[config.mk]
export PLATFORM = asap7
export DESIGN_NAME = ahb_slave_if_flat
export DESIGN_NICKNAME = d
export VERILOG_FILES = /design/src/rtl/ahb_slave_if_pkg.sv /design/src/rtl/ahb_slave_if_if.sv /design/src/rtl/ahb_addr_decode.sv /design/src/rtl/ahb_slave_if.sv /design/src/flat_wrapper.sv
export SDC_FILE = /design/constraint.sdc
export NUM_CORES = 1
export LEC_CHECK = 0
export ABC_CLOCK_PERIOD_IN_PS = 210
export BUFFER_PORTS_ARGS = -buffer_cell BUFx2_ASAP7_75t_R
export CELL_PAD_IN_SITES_DETAIL_PLACEMENT = 1
export CELL_PAD_IN_SITES_GLOBAL_PLACEMENT = 2
export CORE_MARGIN = 1
export CORE_UTILIZATION = 33
export CORNER = BC
export CTS_CLUSTER_SIZE = 10
export DETAILED_ROUTE_END_ITERATION = 8
export PLACE_DENSITY = 0.88
export SYNTH_ARGS = -nofsm -noshare
export SYNTH_HDL_FRONTEND = slang
export SYNTH_SLANG_ARGS = --single-unit
[constraint.sdc]
# times in ps, capacitances in fF
create_clock -name hclk -period 210 [get_ports hclk]
set_clock_uncertainty 5 [all_clocks]
set_input_delay 10.5 -clock hclk [delete_from_list [all_inputs] [get_ports hclk]]
set_output_delay 10.5 -clock hclk [all_outputs]
set_load 5 [all_outputs]
[src/rtl/ahb_slave_if_pkg.sv]
// Shared encodings and defaults for the AHB slave interface of the AHB-to-APB bridge.
package ahb_slave_if_pkg;

    typedef enum logic [1:0] {
        HtransIdle   = 2'b00,
        HtransBusy   = 2'b01,
        HtransNonseq = 2'b10,
        HtransSeq    = 2'b11
    } htrans_e;

    typedef enum logic [1:0] {
        HrespOkay  = 2'b00,
        HrespError = 2'b01
    } hresp_e;

    typedef enum logic [1:0] {
        StOkay,
        StErr1,
        StErr2
    } resp_state_e;

    localparam logic [31:0] DefaultBaseAddr = 32'h8000_0000;
    localparam logic [31:0] DefaultSlvSpan  = 32'h0400_0000;

endpackage

[src/rtl/ahb_slave_if_if.sv]
// AHB-side bus bundle between the master/bridge FSM and ahb_slave_if.
interface ahb_slave_if_if #(
    parameter int unsigned NUM_SLV = 3
) ();

    logic [1:0]         htrans;
    logic               hwrite;
    logic               hready_in;
    logic [31:0]        haddr;
    logic [31:0]        hwdata;
    logic [31:0]        prdata;
    logic               fsm_ready;

    logic               valid;
    logic [31:0]        haddr1;
    logic [31:0]        haddr2;
    logic [31:0]        hwdata1;
    logic [31:0]        hwdata2;
    logic               hwrite_reg;
    logic               hwrite_reg1;
    logic [NUM_SLV-1:0] tempselx;
    logic [31:0]        hrdata;
    logic [1:0]         hresp;
    logic               hready_out;

    modport slave (
        input  htrans, hwrite, hready_in, haddr, hwdata, prdata, fsm_ready,
        output valid, haddr1, haddr2, hwdata1, hwdata2, hwrite_reg, hwrite_reg1,
               tempselx, hrdata, hresp, hready_out
    );

    modport master (
        output htrans, hwrite, hready_in, haddr, hwdata, prdata, fsm_ready,
        input  valid, haddr1, haddr2, hwdata1, hwdata2, hwrite_reg, hwrite_reg1,
               tempselx, hrdata, hresp, hready_out
    );

endinterface

[src/rtl/ahb_addr_decode.sv]
// Combinational APB window check and one-hot slave select.
module ahb_addr_decode
    import ahb_slave_if_pkg::*;
#(
    parameter logic [31:0] BASE_ADDR = DefaultBaseAddr,
    parameter logic [31:0] SLV_SPAN  = DefaultSlvSpan,
    parameter int unsigned NUM_SLV   = 3
) (
    input  logic [31:0]        haddr,
    output logic               in_window,
    output logic [NUM_SLV-1:0] tempselx
);

    logic [31:0] offset;
    logic [31:0] index;

    always_comb begin
        offset    = haddr - BASE_ADDR;
        index     = offset / SLV_SPAN;
        // The lower-bound check guards against the subtraction wrapping below the base.
        in_window = (haddr >= BASE_ADDR) && (index < NUM_SLV);
        tempselx  = '0;
        for (int unsigned i = 0; i < NUM_SLV; i++) begin
            tempselx[i] = in_window && (index == i);
        end
    end

endmodule

[src/rtl/ahb_slave_if.sv]
// AHB slave front end: address/data pipeline, window decode and optional ERROR response.
// Optional feature: define AHB_SLV_ERR_RESP_EN for the two-cycle ERROR response and err_cnt.
module ahb_slave_if
    import ahb_slave_if_pkg::*;
#(
    parameter logic [31:0] BASE_ADDR = DefaultBaseAddr,
    parameter logic [31:0] SLV_SPAN  = DefaultSlvSpan,
    parameter int unsigned NUM_SLV   = 3
) (
    input  logic          hclk,
    input  logic          hresetn,
    ahb_slave_if_if.slave bus
);

    logic in_window;
    logic active_trans;

    ahb_addr_decode #(
        .BASE_ADDR (BASE_ADDR),
        .SLV_SPAN  (SLV_SPAN),
        .NUM_SLV   (NUM_SLV)
    ) u_decode (
        .haddr     (bus.haddr),
        .in_window (in_window),
        .tempselx  (bus.tempselx)
    );

    assign active_trans = (bus.htrans == HtransNonseq) || (bus.htrans == HtransSeq);
    assign bus.valid    = bus.hready_in && active_trans && in_window;
    assign bus.hrdata   = bus.prdata;

    always_ff @(posedge hclk or negedge hresetn) begin
        if (!hresetn) begin
            bus.haddr1      <= '0;
            bus.haddr2      <= '0;
            bus.hwdata1     <= '0;
            bus.hwdata2     <= '0;
            bus.hwrite_reg  <= 1'b0;
            bus.hwrite_reg1 <= 1'b0;
        end else if (bus.hready_in) begin
            bus.haddr1      <= bus.haddr;
            bus.haddr2      <= bus.haddr1;
            bus.hwdata1     <= bus.hwdata;
            bus.hwdata2     <= bus.hwdata1;
            bus.hwrite_reg  <= bus.hwrite;
            bus.hwrite_reg1 <= bus.hwrite_reg;
        end
    end

`ifdef AHB_SLV_ERR_RESP_EN
    resp_state_e state_q, state_d;
    logic [7:0]  err_cnt;
    logic        err_start;
    hresp_e      hresp;
    logic        hready_out;

    always_ff @(posedge hclk or negedge hresetn) begin
        if (!hresetn) begin
            state_q <= StOkay;
            err_cnt <= 8'd0;
        end else begin
            state_q <= state_d;
            if (err_start && (err_cnt != 8'hFF)) begin
                err_cnt <= err_cnt + 8'd1;
            end
        end
    end

    // Only the OKAY state looks at the bus; an error response runs to completion.
    always_comb begin
        state_d    = state_q;
        err_start  = 1'b0;
        hresp      = HrespOkay;
        hready_out = bus.fsm_ready;
        unique case (state_q)
            StOkay: begin
                if (bus.hready_in && active_trans && !in_window) begin
                    err_start = 1'b1;
                    state_d   = StErr1;
                end
            end
            StErr1: begin
                hresp      = HrespError;
                hready_out = 1'b0;
                state_d    = StErr2;
            end
            StErr2: begin
                hresp      = HrespError;
                hready_out = 1'b1;
                state_d    = StOkay;
            end
            default: state_d = StOkay;
        endcase
    end

    assign bus.hresp      = hresp;
    assign bus.hready_out = hready_out;
`else
    assign bus.hresp      = HrespOkay;
    assign bus.hready_out = bus.fsm_ready;
`endif

endmodule
[src/flat_wrapper.sv]
// flat-port wrapper written by rule: the top's interface ports become plain ports
module ahb_slave_if_flat import ahb_slave_if_pkg::*;
#(
    parameter logic [31:0] BASE_ADDR = DefaultBaseAddr,
    parameter logic [31:0] SLV_SPAN  = DefaultSlvSpan,
    parameter int unsigned NUM_SLV   = 3
)
  (hclk, hresetn, bus_htrans, bus_hwrite, bus_hready_in, bus_haddr, bus_hwdata, bus_prdata, bus_fsm_ready, bus_valid, bus_haddr1, bus_haddr2, bus_hwdata1, bus_hwdata2, bus_hwrite_reg, bus_hwrite_reg1, bus_tempselx, bus_hrdata, bus_hresp, bus_hready_out);
  ahb_slave_if_if #(.NUM_SLV(NUM_SLV)) bus_i ();
  input  logic hclk;
  input  logic hresetn;
  input wire logic [$bits(bus_i.htrans)-1:0] bus_htrans;
  input wire logic [$bits(bus_i.hwrite)-1:0] bus_hwrite;
  input wire logic [$bits(bus_i.hready_in)-1:0] bus_hready_in;
  input wire logic [$bits(bus_i.haddr)-1:0] bus_haddr;
  input wire logic [$bits(bus_i.hwdata)-1:0] bus_hwdata;
  input wire logic [$bits(bus_i.prdata)-1:0] bus_prdata;
  input wire logic [$bits(bus_i.fsm_ready)-1:0] bus_fsm_ready;
  output wire logic [$bits(bus_i.valid)-1:0] bus_valid;
  output wire logic [$bits(bus_i.haddr1)-1:0] bus_haddr1;
  output wire logic [$bits(bus_i.haddr2)-1:0] bus_haddr2;
  output wire logic [$bits(bus_i.hwdata1)-1:0] bus_hwdata1;
  output wire logic [$bits(bus_i.hwdata2)-1:0] bus_hwdata2;
  output wire logic [$bits(bus_i.hwrite_reg)-1:0] bus_hwrite_reg;
  output wire logic [$bits(bus_i.hwrite_reg1)-1:0] bus_hwrite_reg1;
  output wire logic [$bits(bus_i.tempselx)-1:0] bus_tempselx;
  output wire logic [$bits(bus_i.hrdata)-1:0] bus_hrdata;
  output wire logic [$bits(bus_i.hresp)-1:0] bus_hresp;
  output wire logic [$bits(bus_i.hready_out)-1:0] bus_hready_out;
  assign bus_i.htrans = bus_htrans;
  assign bus_i.hwrite = bus_hwrite;
  assign bus_i.hready_in = bus_hready_in;
  assign bus_i.haddr = bus_haddr;
  assign bus_i.hwdata = bus_hwdata;
  assign bus_i.prdata = bus_prdata;
  assign bus_i.fsm_ready = bus_fsm_ready;
  assign bus_valid = bus_i.valid;
  assign bus_haddr1 = bus_i.haddr1;
  assign bus_haddr2 = bus_i.haddr2;
  assign bus_hwdata1 = bus_i.hwdata1;
  assign bus_hwdata2 = bus_i.hwdata2;
  assign bus_hwrite_reg = bus_i.hwrite_reg;
  assign bus_hwrite_reg1 = bus_i.hwrite_reg1;
  assign bus_tempselx = bus_i.tempselx;
  assign bus_hrdata = bus_i.hrdata;
  assign bus_hresp = bus_i.hresp;
  assign bus_hready_out = bus_i.hready_out;
  ahb_slave_if #(.BASE_ADDR(BASE_ADDR), .SLV_SPAN(SLV_SPAN), .NUM_SLV(NUM_SLV)) u_core (.hclk(hclk), .hresetn(hresetn), .bus(bus_i));
endmodule
==> key figures, run 1 <==
Outcome
  – Status: complete, no violations

Layout
  – Diodes inserted: 0
  – Fraction of layout cells with a size suffix above 1: between 40% and 50%
  – Fin nets: between 1000 and 1500
  – Post-Layout Cell Count: 1298
  – Layout area overhead: 52.86%
  – Fillers: 1880

Critical path
  – Crit path launch: u_core.bus.hwdata1[29]
  – CP required: between 150 and 200 ps
  – Critical Path End: bus_hwdata1[29]
  – Largest fanout on the critical path: 3
  – CP Cell Sequence: INVx1 -> BUFx2
  – Reg-to-reg startpoint: u_core.bus.hwdata1[20]
  – Crit. End Element: primary output
  – Crit path launch type: flop
  – Reg2Reg Depth: 3
  – CP Data Arrival Time: about 150 ps
  – Stages on worst setup path: 2
  – Setup CP Type: flop to primary output
  – Slowest-stage cell, CP: DFFASRHQNx1
  – CP delay by family, top: flip-flops
  – Critical R2R Capture: u_core.bus.hwdata1[20]
  – Critical Path Max Stage Delay: about 51 ps
  – Crit path buf inv count: 2
  – R2R Setup Slk: around 100 ps

CTS
  – Clock H-tree levels: 4
  – Root Driver: BUFx4
  – Clk Latency, worst-skew pair: 62 ps
  – CTS sink count: 130
  – CTS buffer count: 17
  – Max Root-Sink Buffers: 2
  – Clock-pin transition on the worst setup and hold timing paths: roughly 12 ps
  – CTS tree: done

Yosys
  – Synth unique cells: 15
  – Top-area cell type share of the netlist area: between 50 and 60%
  – Top cells by area, synth: DFFASRHQNx1 58%, OA21x2 7.8%, INVx1 6.8%, NAND2x1 6.8%, NOR2x1 6.8%
  – Asr flop ratio synth: 100.0%
  – Synth area leader: DFFASRHQNx1
  – Mapped Cells: 596
  – Post-synth top cells: 133 x INVx1, 130 x DFFASRHQNx1, 66 x NAND2x1, 66 x NOR2x1
  – Mean Syn Cell Area: 0.1432 um2
  – Flops & latches, synth: 130
  – Synth Flop Type: DFFASRHQNx1
  – Syn. warnings: 1
  – Cell Area, Synth: approximately 85 um2
  – Count leader, synth: INVx1
  – Sequential area share after synthesis: between 50 and 60%

GRT
  – Vias in the first global route: about 6800
  – M2 Usage GRT: around 17%
  – GRT M4 Usage: under 10%
  – Busiest layer in global routing: M3
  – First-pass GRT wire length: about 3500 um
  – Grt M3 use: roughly 18%
  – Remaining Overflow, GRT: 0
  – Gr usage total: 8.382%
  – Largest net degree at the start of global routing: approximately 40

Route
  – DR vias: around 7300
  – Vias per inst: roughly 5.6
  – M3 WL: approximately 1300 um
  – Routed Antenna Nets: 0
  – Wire length on M2: 822 um
  – Initial drt markers: ~130
  – DRC: 0
  – Final wirelength: between 2000 and 2500 um
  – M4 WL: 237 um
  – WL/cell: roughly 1.9 um
  – Drt first pass iters: 3

Place
  – Dpl hpwl: ~1400 um
  – DP Cell Count: ~1000
  – IO buf count: roughly 200
  – GP Congestion: around 0.53

STA
  – Post-layout min period: around 160 ps
  – Final setup vio count: 0
  – Final Cycle Share: between 70 and 80%
  – Setup TNS: 0 ps
  – RSZ-0062 raised after global routing: no
  – Tightest Pin Transition: roughly 150 ps
  – Endpoints failing hold: 0
  – Fin Hold WS: roughly 3.4 ps
  – Pins Over Slew Limit: 0
  – Fmax: roughly 6000 MHz
  – Headroom to the max-slew limit: between 50% and 60%

Die
  – Die Y: 18.08 um
  – Starting density of the core: 33.40%
  – Die width: roughly 18 um
  – Num rows: 59
  – Die ar.: 326.9 um2
  – I/O Pins: about 270
  – Core area: 255.5 um2

Flow run
  – Max-capacitance violation count: 0

Hold path
  – Worst hold path class: input port to flop
  – Worst Hold Depth: 6

Pwr
  – Overall power: about 2700 uW
  – Power per cell area: slightly above 20000 nW/um2
  – P_leak: around 0.06 uW
  – VDD IR-drop max: between 0.006 and 0.007 V
[metal layers]
layer / part of all wire (%) / vias to the layer above
M1: - / 2753
M2: 33 / 3910
M3: 53 / 427
M4: 9.6 / 172
M5: 4.5 / 20
M6: 0.081 / 0
M7: 0 / -
[kinds of logic (layout without fill, tap and decap cells)]
family,after synthesis,in the layout,share of synthesized area [%]
and+or+nand+nor,137,137,14.39
AOI/OAI and AO/OA,130,130,14.44
other,2,132,0.1025
buffers and inverters,197,651,13.33
DFF,130,130,57.75
[worst min path at each step]
stage              startpoint                endpoint  slack (ps)
2_1_floorplan         hresetn    u_core.bus.haddr1[0]         -11
6_report        bus_haddr[17]   u_core.bus.haddr1[17]           3
5_1_grt        bus_hwdata[13]  u_core.bus.hwdata1[13]         0.3
4_1_cts        bus_hwdata[15]  u_core.bus.hwdata1[15]         -13
3_5_place_dp   bus_prdata[17]          bus_hrdata[17]          16
3_3_place_gp   bus_prdata[17]          bus_hrdata[17]          16
[final cells by class]
class                   instances  area, um2  share of cell area (%)
clock inverters                10     0.8894                  0.6818
flip-flops and latches        130      49.28                   37.78
tie cells                     132      5.774                   4.426
clock buffers                  21      4.184                   3.208
well taps                     118      3.441                   2.638
inverters                     133      5.817                   4.460
repair buffers                487      36.46                   27.95
multi-input cells             267      24.60                   18.86
[cell usage in the layout, fill, tap and decap left out, types with 3 or more instances in the layout]
master       instances
AND5x1               3
AO21x1              65
BUFx10              16
BUFx2              471
BUFx3                8
BUFx6f               6
DFFASRHQNx1        130
INVx1              133
INVx3                3
INVx4                3
INVx5                4
NAND2x1             66
NOR2x1              66
OA21x2              65
TIEHIx1            130
[power by group]
group / switching [uW] / internal, uW
Clock: 413 / 584
Sequential: 70.5 / 877
Combinational: 423 / 338
[through the flow]
stage                     cell area [um2]  utilization (%)  setup slack [ps]
after floorplan                     91.02                -             106.6
after global placement              105.6            41.34             68.00
after detailed placement            105.6            41.34             67.63
after CTS                           125.7            49.20             44.34
after global routing                130.4            51.06             39.43
final                               130.4            51.06             45.71
[worst min-delay path, stage by stage]
cell    delay (ps)
BUFx2           10
BUFx2           12
BUFx2           12
BUFx2           12
AO21x1          13
BUFx2           12
[what timing repair did]
action | 4_1_cts | 5_1_grt
hold buffers | 206 | 65
gates resized for setup | 0 | 0
setup buffers | 0 | 0
hold endpoints to repair | 116 | 64
No activity file was read; power rests on OpenSTA's default activity.
==> run 2, diff against run 1 <==
--- a/config.mk
+++ b/config.mk
@@ -5,16 +5,16 @@
 export SDC_FILE = /design/constraint.sdc
 export NUM_CORES = 1
 export LEC_CHECK = 0
-export ABC_CLOCK_PERIOD_IN_PS = 210
+export ABC_CLOCK_PERIOD_IN_PS = 140
 export BUFFER_PORTS_ARGS = -buffer_cell BUFx2_ASAP7_75t_R
 export CELL_PAD_IN_SITES_DETAIL_PLACEMENT = 1
 export CELL_PAD_IN_SITES_GLOBAL_PLACEMENT = 2
 export CORE_MARGIN = 1
-export CORE_UTILIZATION = 33
+export CORE_UTILIZATION = 28
 export CORNER = BC
 export CTS_CLUSTER_SIZE = 10
 export DETAILED_ROUTE_END_ITERATION = 8
-export PLACE_DENSITY = 0.88
+export PLACE_DENSITY = 0.8
 export SYNTH_ARGS = -nofsm -noshare
 export SYNTH_HDL_FRONTEND = slang
 export SYNTH_SLANG_ARGS = --single-unit
==> constraint.sdc (replaced) <==
# times in ps, capacitances in fF
create_clock -name hclk -period 140 [get_ports hclk]
set_clock_uncertainty 5 [all_clocks]
set_input_delay 7 -clock hclk [delete_from_list [all_inputs] [get_ports hclk]]
set_output_delay 7 -clock hclk [all_outputs]
set_load 5 [all_outputs]
==> run 2 against run 1 <==
  * The flow now finishes with violations (setup timing)
  * Clock power is 51% higher
  * Non-clock buffer count is 189 higher
  * Hold slack worse by 0.11 ps
  * Global-route usage is 0.63 points lower
  * Via count grew 13%
  * Utilization down 1.4 points
  * Sequential power grew 46%
  * Worst setup slack got worse by 62 ps
  * Cell count is 15% higher
  * Largest power group is now combinational logic
==> key figures, run 2 (synthesized netlist as in run 1, its figures left out) <==
Outcome
  – Status: finished with violations
  – Violated checks: setup timing

Die
  – Starting density of the core: between 20% and 30%
  – Die ar.: 378.6 um2
  – Die width: between 15 and 20 um
  – Die Y: around 20 um
  – Num rows: 64
  – Core area: around 300 um2
  – I/O Pins: roughly 270

GRT
  – Remaining Overflow, GRT: 0
  – Largest net degree at the start of global routing: just over 50
  – Gr usage total: 7.752%
  – Vias in the first global route: roughly 7400
  – First-pass GRT wire length: 3746 um

Pwr
  – Int Power: roughly 2900 uW
  – VDD IR-drop max: approximately 0.0095 V
  – Gate power share: between 30% and 40%
  – Sw Pwr: roughly 1500 uW
  – Switch share: between 30% and 40%
  – Clock power frac: approximately a third
  – Power per cell area: 29510 nW/um2
  – Overall power: 4403 uW
  – P_leak: ~0.075 uW
  – Power share of the sequential group: 31.4%

Place
  – Pre-CTS setup slack: between 15 and 20 ps
  – Dpl hpwl: ~1400 um
  – GP Congestion: 0.5247
  – IO buf count: 202

STA
  – Fmax: about 6400 MHz
  – Final setup margin: -16.08 ps
  – Post-layout min period: approximately 160 ps
  – Headroom to the max-slew limit: 77.13%
  – Fin Hold WS: about 3.3 ps
  – Tightest Pin Transition: between 70 and 80 ps
  – Final Cycle Share: 111.5%
  – RSZ-0062 raised after global routing: yes
  – Final setup vio count: 130
  – Endpoints failing hold: 0
  – Setup TNS: -707.9 ps
  – Pins Over Slew Limit: 0

CTS
  – CTS sink count: 130
  – Max Root-Sink Buffers: 2
  – Clock H-tree levels: 4
  – Clock-pin transition on the worst setup and hold timing paths: 13 ps
  – CTS buffer count: 17
  – Clk Latency, worst-skew pair: 63 ps
  – CTS tree: done
  – Root Driver: BUFx4

Route
  – WL/cell: 1.921 um
  – Initial drt markers: roughly 140
  – DR vias: ~8000
  – DRC: 0
  – Drt first pass iters: 4
  – Final wirelength: 2878 um
  – Vias per inst: ~5.5
  – Routed Antenna Nets: 0

Layout
  – Finished Core Util: about half
  – Fin nets: ~1500
  – Layout area overhead: 74.83%
  – Diodes inserted: 0
  – Fraction of layout cells with a size suffix above 1: roughly 57%
  – Most frequent cells in the layout: 398 x BUFx2, 268 x BUFx3, 132 x INVx1
  – Commonest non-fill, non-tap cell in the layout: BUFx2

Hold path
  – Worst Hold Depth: 5
  – Worst hold path class: input port to flop

Critical path
  – Critical Path Max Stage Delay: between 40 and 50 ps
  – CP Data Arrival Time: 144 ps
  – Crit path buf inv count: 2
  – CP delay by family, top: flip-flops
  – Largest fanout on the critical path: 3
  – CP Cell Sequence: INVx1 -> BUFx3
  – Slowest-stage cell, CP: DFFASRHQNx1
  – Reg2Reg Depth: 5
  – Setup CP Type: flop to primary output
  – CP required: around 130 ps
  – Crit path launch type: flop
  – Stages on worst setup path: 2
  – Crit. End Element: primary output

Flow run
  – Max-capacitance violation count: 0
## run 2: layout make-up
type	count	area [um2]
multi-input combinational	267	24.60
sequential	130	49.28
clock buffer	20	3.951
clock inverter	12	1.560
fill	2149	151.3
timing repair buffer	676	54.47
inverter	133	5.832
tie	132	5.774
tap	128	3.732
## run 2: repair_timing
| item | CTS | global route |
|---|---|---|
| gates resized for setup | 130 | 3 |
| hold endpoints to repair | 254 | 51 |
| gates cloned | 0 | 0 |
| setup buffers | 93 | 36 |
| endpoints found under the setup margin | 130 | 130 |
| hold buffers | 228 | 100 |
## run 2: worst min-delay path: stages
cell	delay, ps
BUFx5	13
BUFx2	29
NAND2x1	9
BUFx2	12
OA21x2	11
## run 2: path summary, 6_finish.rpt
path / startpoint / endpoint / slack (ps)
worst max-delay path: u_core.bus.hwdata1[18] / bus_hwdata1[18] / -16
worst min register to register: u_core.bus.hwdata2[28] / u_core.bus.hwdata2[28] / 45
worst max register to register: u_core.bus.hwdata1[10] / u_core.bus.hwdata2[10] / 8
max in group asynchronous: hresetn / u_core.bus.haddr1[1] / 62
worst min-delay path: bus_hready_in / u_core.bus.hwdata2[10] / 3
min in group asynchronous: hresetn / u_core.bus.hwdata2[27] / 7
## run 2: per-stage QoR
step                cell area [um2]  cells
floorplan                     91.02    726
global placement              106.5   1009
detailed placement            106.5   1009
CTS                           138.7   1362
global route                  149.2   1498
finish                        149.2   1498
## run 2: routing by layer
metal | track usage, % | part of all wire (%) | wire length [um]
M4 | 3.145 | 7.7 | 221
M7 | 0 | 0 | 0
M3 | 16.28 | 54 | 1547
M2 | 15.51 | 34 | 982
M6 | 0.1993 | 0.069 | 2
M5 | 2.772 | 4.3 | 123
## run 2: power by group through the flow
stage	clock, uW	combinational [uW]	sequential (uW)
floorplan	0	703	1430
global placement	0	934	1440
detailed placement	0	937	1440
CTS	1520	1360	1380
global route	1570	1570	1390
finish	1510	1510	1380
==> run 3, diff against run 2 <==
--- a/config.mk
+++ b/config.mk
@@ -7,6 +7,7 @@
 export LEC_CHECK = 0
 export ABC_CLOCK_PERIOD_IN_PS = 140
 export BUFFER_PORTS_ARGS = -buffer_cell BUFx2_ASAP7_75t_R
+export CAP_MARGIN = 20
 export CELL_PAD_IN_SITES_DETAIL_PLACEMENT = 1
 export CELL_PAD_IN_SITES_GLOBAL_PLACEMENT = 2
 export CORE_MARGIN = 1
==> constraint.sdc (replaced) <==
# times in ps, capacitances in fF
create_clock -name hclk -period 140 [get_ports hclk]
set_clock_uncertainty 5 [all_clocks]
set_input_delay 14 -clock hclk [delete_from_list [all_inputs] [get_ports hclk]]
set_output_delay 14 -clock hclk [all_outputs]
set_load 5 [all_outputs]
==> run 3 against run 2 <==
  * The run still ends with setup timing unresolved
  * Sequential power is essentially flat
  * Global-route usage rose by 0.20 points
  * Final area is 2.1% lower
  * Hold slack gained 1.4 ps
  * Cell count is 2.9% lower
  * Non-clock buffer count decreased by 44
  * Flip-flop and latch count unchanged
  * Combinational power is essentially flat
  * Clock-buffer cell count increased by 6
  * Critical path type unchanged
  * Largest cell class unchanged
==> key figures, run 3 (synthesized netlist as in run 1, its figures left out) <==
Die
  – Die Y: 19.46 um
  – Core area: approximately 300 um2
  – I/O Pins: about 270
  – Num rows: between 60 and 70
  – Die width: 19.46 um
  – Starting density of the core: between 20 and 30%
  – Die ar.: 378.6 um2

Route
  – Final wirelength: roughly 2700 um
  – Routed Antenna Nets: 0
  – DRC: 0
  – Initial drt markers: between 100 and 150
  – Vias per inst: 5.396
  – DR vias: ~8000
  – WL/cell: about 1.8 um
  – Drt first pass iters: 3

Layout
  – Finished Core Util: roughly 49%
  – Post-Layout Cell Count: between 1000 and 1500
  – Fin nets: 1416
  – Final Cell Area: roughly 150 um2
  – Layout area overhead: 71.14%
  – Fraction of layout cells with a size suffix above 1: between 50% and 60%
  – Most frequent cells in the layout: 342 x BUFx2, 277 x BUFx3, 133 x INVx1
  – Fillers: ~2100
  – Diodes inserted: 0
  – Commonest non-fill, non-tap cell in the layout: BUFx2

Pwr
  – Power per cell area: between 30000 and 40000 nW/um2
  – P_leak: 0.07364 uW
  – Overall power: between 4000 and 5000 uW
  – VDD IR-drop max: approximately 0.010 V

CTS
  – Clock-pin transition on the worst setup and hold timing paths: 12 ps
  – Clock H-tree levels: 4
  – CTS sink count: 130
  – CTS buffer count: 17
  – Clk Latency, worst-skew pair: between 60 and 70 ps
  – Max Root-Sink Buffers: 2
  – Root Driver: BUFx4
  – CTS tree: done

Critical path
  – Crit path launch type: flop
  – Reg-to-reg startpoint: u_core.bus.hwdata1[8]
  – Crit. End Element: primary output
  – Largest fanout on the critical path: 2
  – R2R Setup Slk: between 7 and 8 ps
  – Reg2Reg Depth: 5
  – Setup CP Type: flop to primary output
  – Crit path launch: u_core.bus.haddr1[0]
  – CP required: about 120 ps
  – CP Data Arrival Time: 137 ps
  – Critical R2R Capture: u_core.bus.hwdata2[8]

STA
  – Headroom to the max-slew limit: approximately three quarters
  – Post-layout min period: about 160 ps
  – Final setup margin: -15.98 ps
  – Endpoints failing hold: 0
  – Fmax: 6411 MHz
  – Pins Over Slew Limit: 0
  – Final setup vio count: between 100 and 150
  – Tightest Pin Transition: between 80 and 90 ps
  – Final Cycle Share: 111.4%
  – Setup TNS: -1338 ps
  – RSZ-0062 raised after global routing: yes

GRT
  – Largest net degree at the start of global routing: 37
  – First-pass GRT wire length: around 3800 um
  – Gr usage total: approximately 8%
  – Remaining Overflow, GRT: 0
  – Vias in the first global route: about 7600

Hold path
  – Worst hold path class: input port to flop
  – Min-delay src: bus_haddr[31]
  – Min-Delay Endpoint: u_core.bus.haddr1[31]
  – Worst Hold Depth: 5

Outcome
  – Violated checks: setup timing
  – Status: finished with violations

Place
  – GP Congestion: ~0.54
  – Placed Instance Area: between 100 and 150 um2
  – Dpl hpwl: 1476 um
  – DP Cell Count: about 1000
  – IO buf count: just over 200

Flow run
  – Max-capacitance violation count: 0
==> run 3: changes by cell type in the layout (fill, tap and decap cells not counted) <==
cell / previous run / this run
BUFx2: 398 / 342
BUFx3: 268 / 277
BUFx6f: 7 / 14
INVx4: 5 / 2
INVx5: 4 / 1
BUFx12: 1 / 3
CKINVDCx5p33: 2 / 0
INVx3: 1 / 3
BUFx24: 2 / 1
BUFx8: 2 / 3
INVx1: 132 / 133
INVx2: 1 / 0
==> run 3: through the flow <==
step                      hold WS (ps)  setup WS (ps)
after floorplan                 -7.904          29.62
after global placement           19.22          9.980
after detailed placement         19.27          10.10
after CTS                       -7.919         -16.18
after global routing             2.294         -22.32
final                            4.732         -15.98
==> run 3: worst max-delay path, stage by stage, from the launching register on <==
cell,delay (ps)
DFFASRHQNx1,46
INVx1,11
BUFx3,18
==> run 3: layer usage <==
layer | wire (um) | track usage, % | vias to the layer above
M6 | 3 | 0.1993 | 0
M4 | 223 | 3.217 | 156
M7 | 0 | 0 | -
M2 | 929 | 15.25 | 4202
M5 | 113 | 2.793 | 28
M1 | - | - | 3044
M3 | 1413 | 17.30 | 416
==> run 3: how the worst max path moves through the flow <==
stage | to | slack, ps | cells past startpoint
2_1_floorplan | bus_valid | 30 | 4
3_3_place_gp | u_core.bus.hwdata2[7] | 10 | 5
3_5_place_dp | u_core.bus.hwdata2[14] | 10 | 5
4_1_cts | bus_haddr1[5] | -16 | 2
5_1_grt | bus_hwdata1[24] | -22 | 2
6_report | bus_haddr1[0] | -16 | 2
==> run 3: cell type report <==
cell class	instances	area [um2]	area share, %
clock inverters	6	0.4957	0.3394
well taps	128	3.732	2.556
repair buffers	632	51.54	35.29
flip-flops and latches	130	49.28	33.74
multi-input cells	267	24.60	16.84
clock buffers	26	4.811	3.294
tie cells	132	5.774	3.953
inverters	133	5.817	3.983
==> run 3: what timing repair did <==
action                     CTS  global route
hold buffers               231            38
setup buffers               97            35
setup endpoints to repair  130           130
pin swaps                    0             0
hold endpoints to repair   215            38
resized for setup          130             0
==> run 3: power by group <==
part           internal, uW  leakage [uW]  switching, uW
combinational           753        0.0534            732
clock                   963       0.00484            583
sequential             1310        0.0154           68.1
total                  3030        0.0736           1380
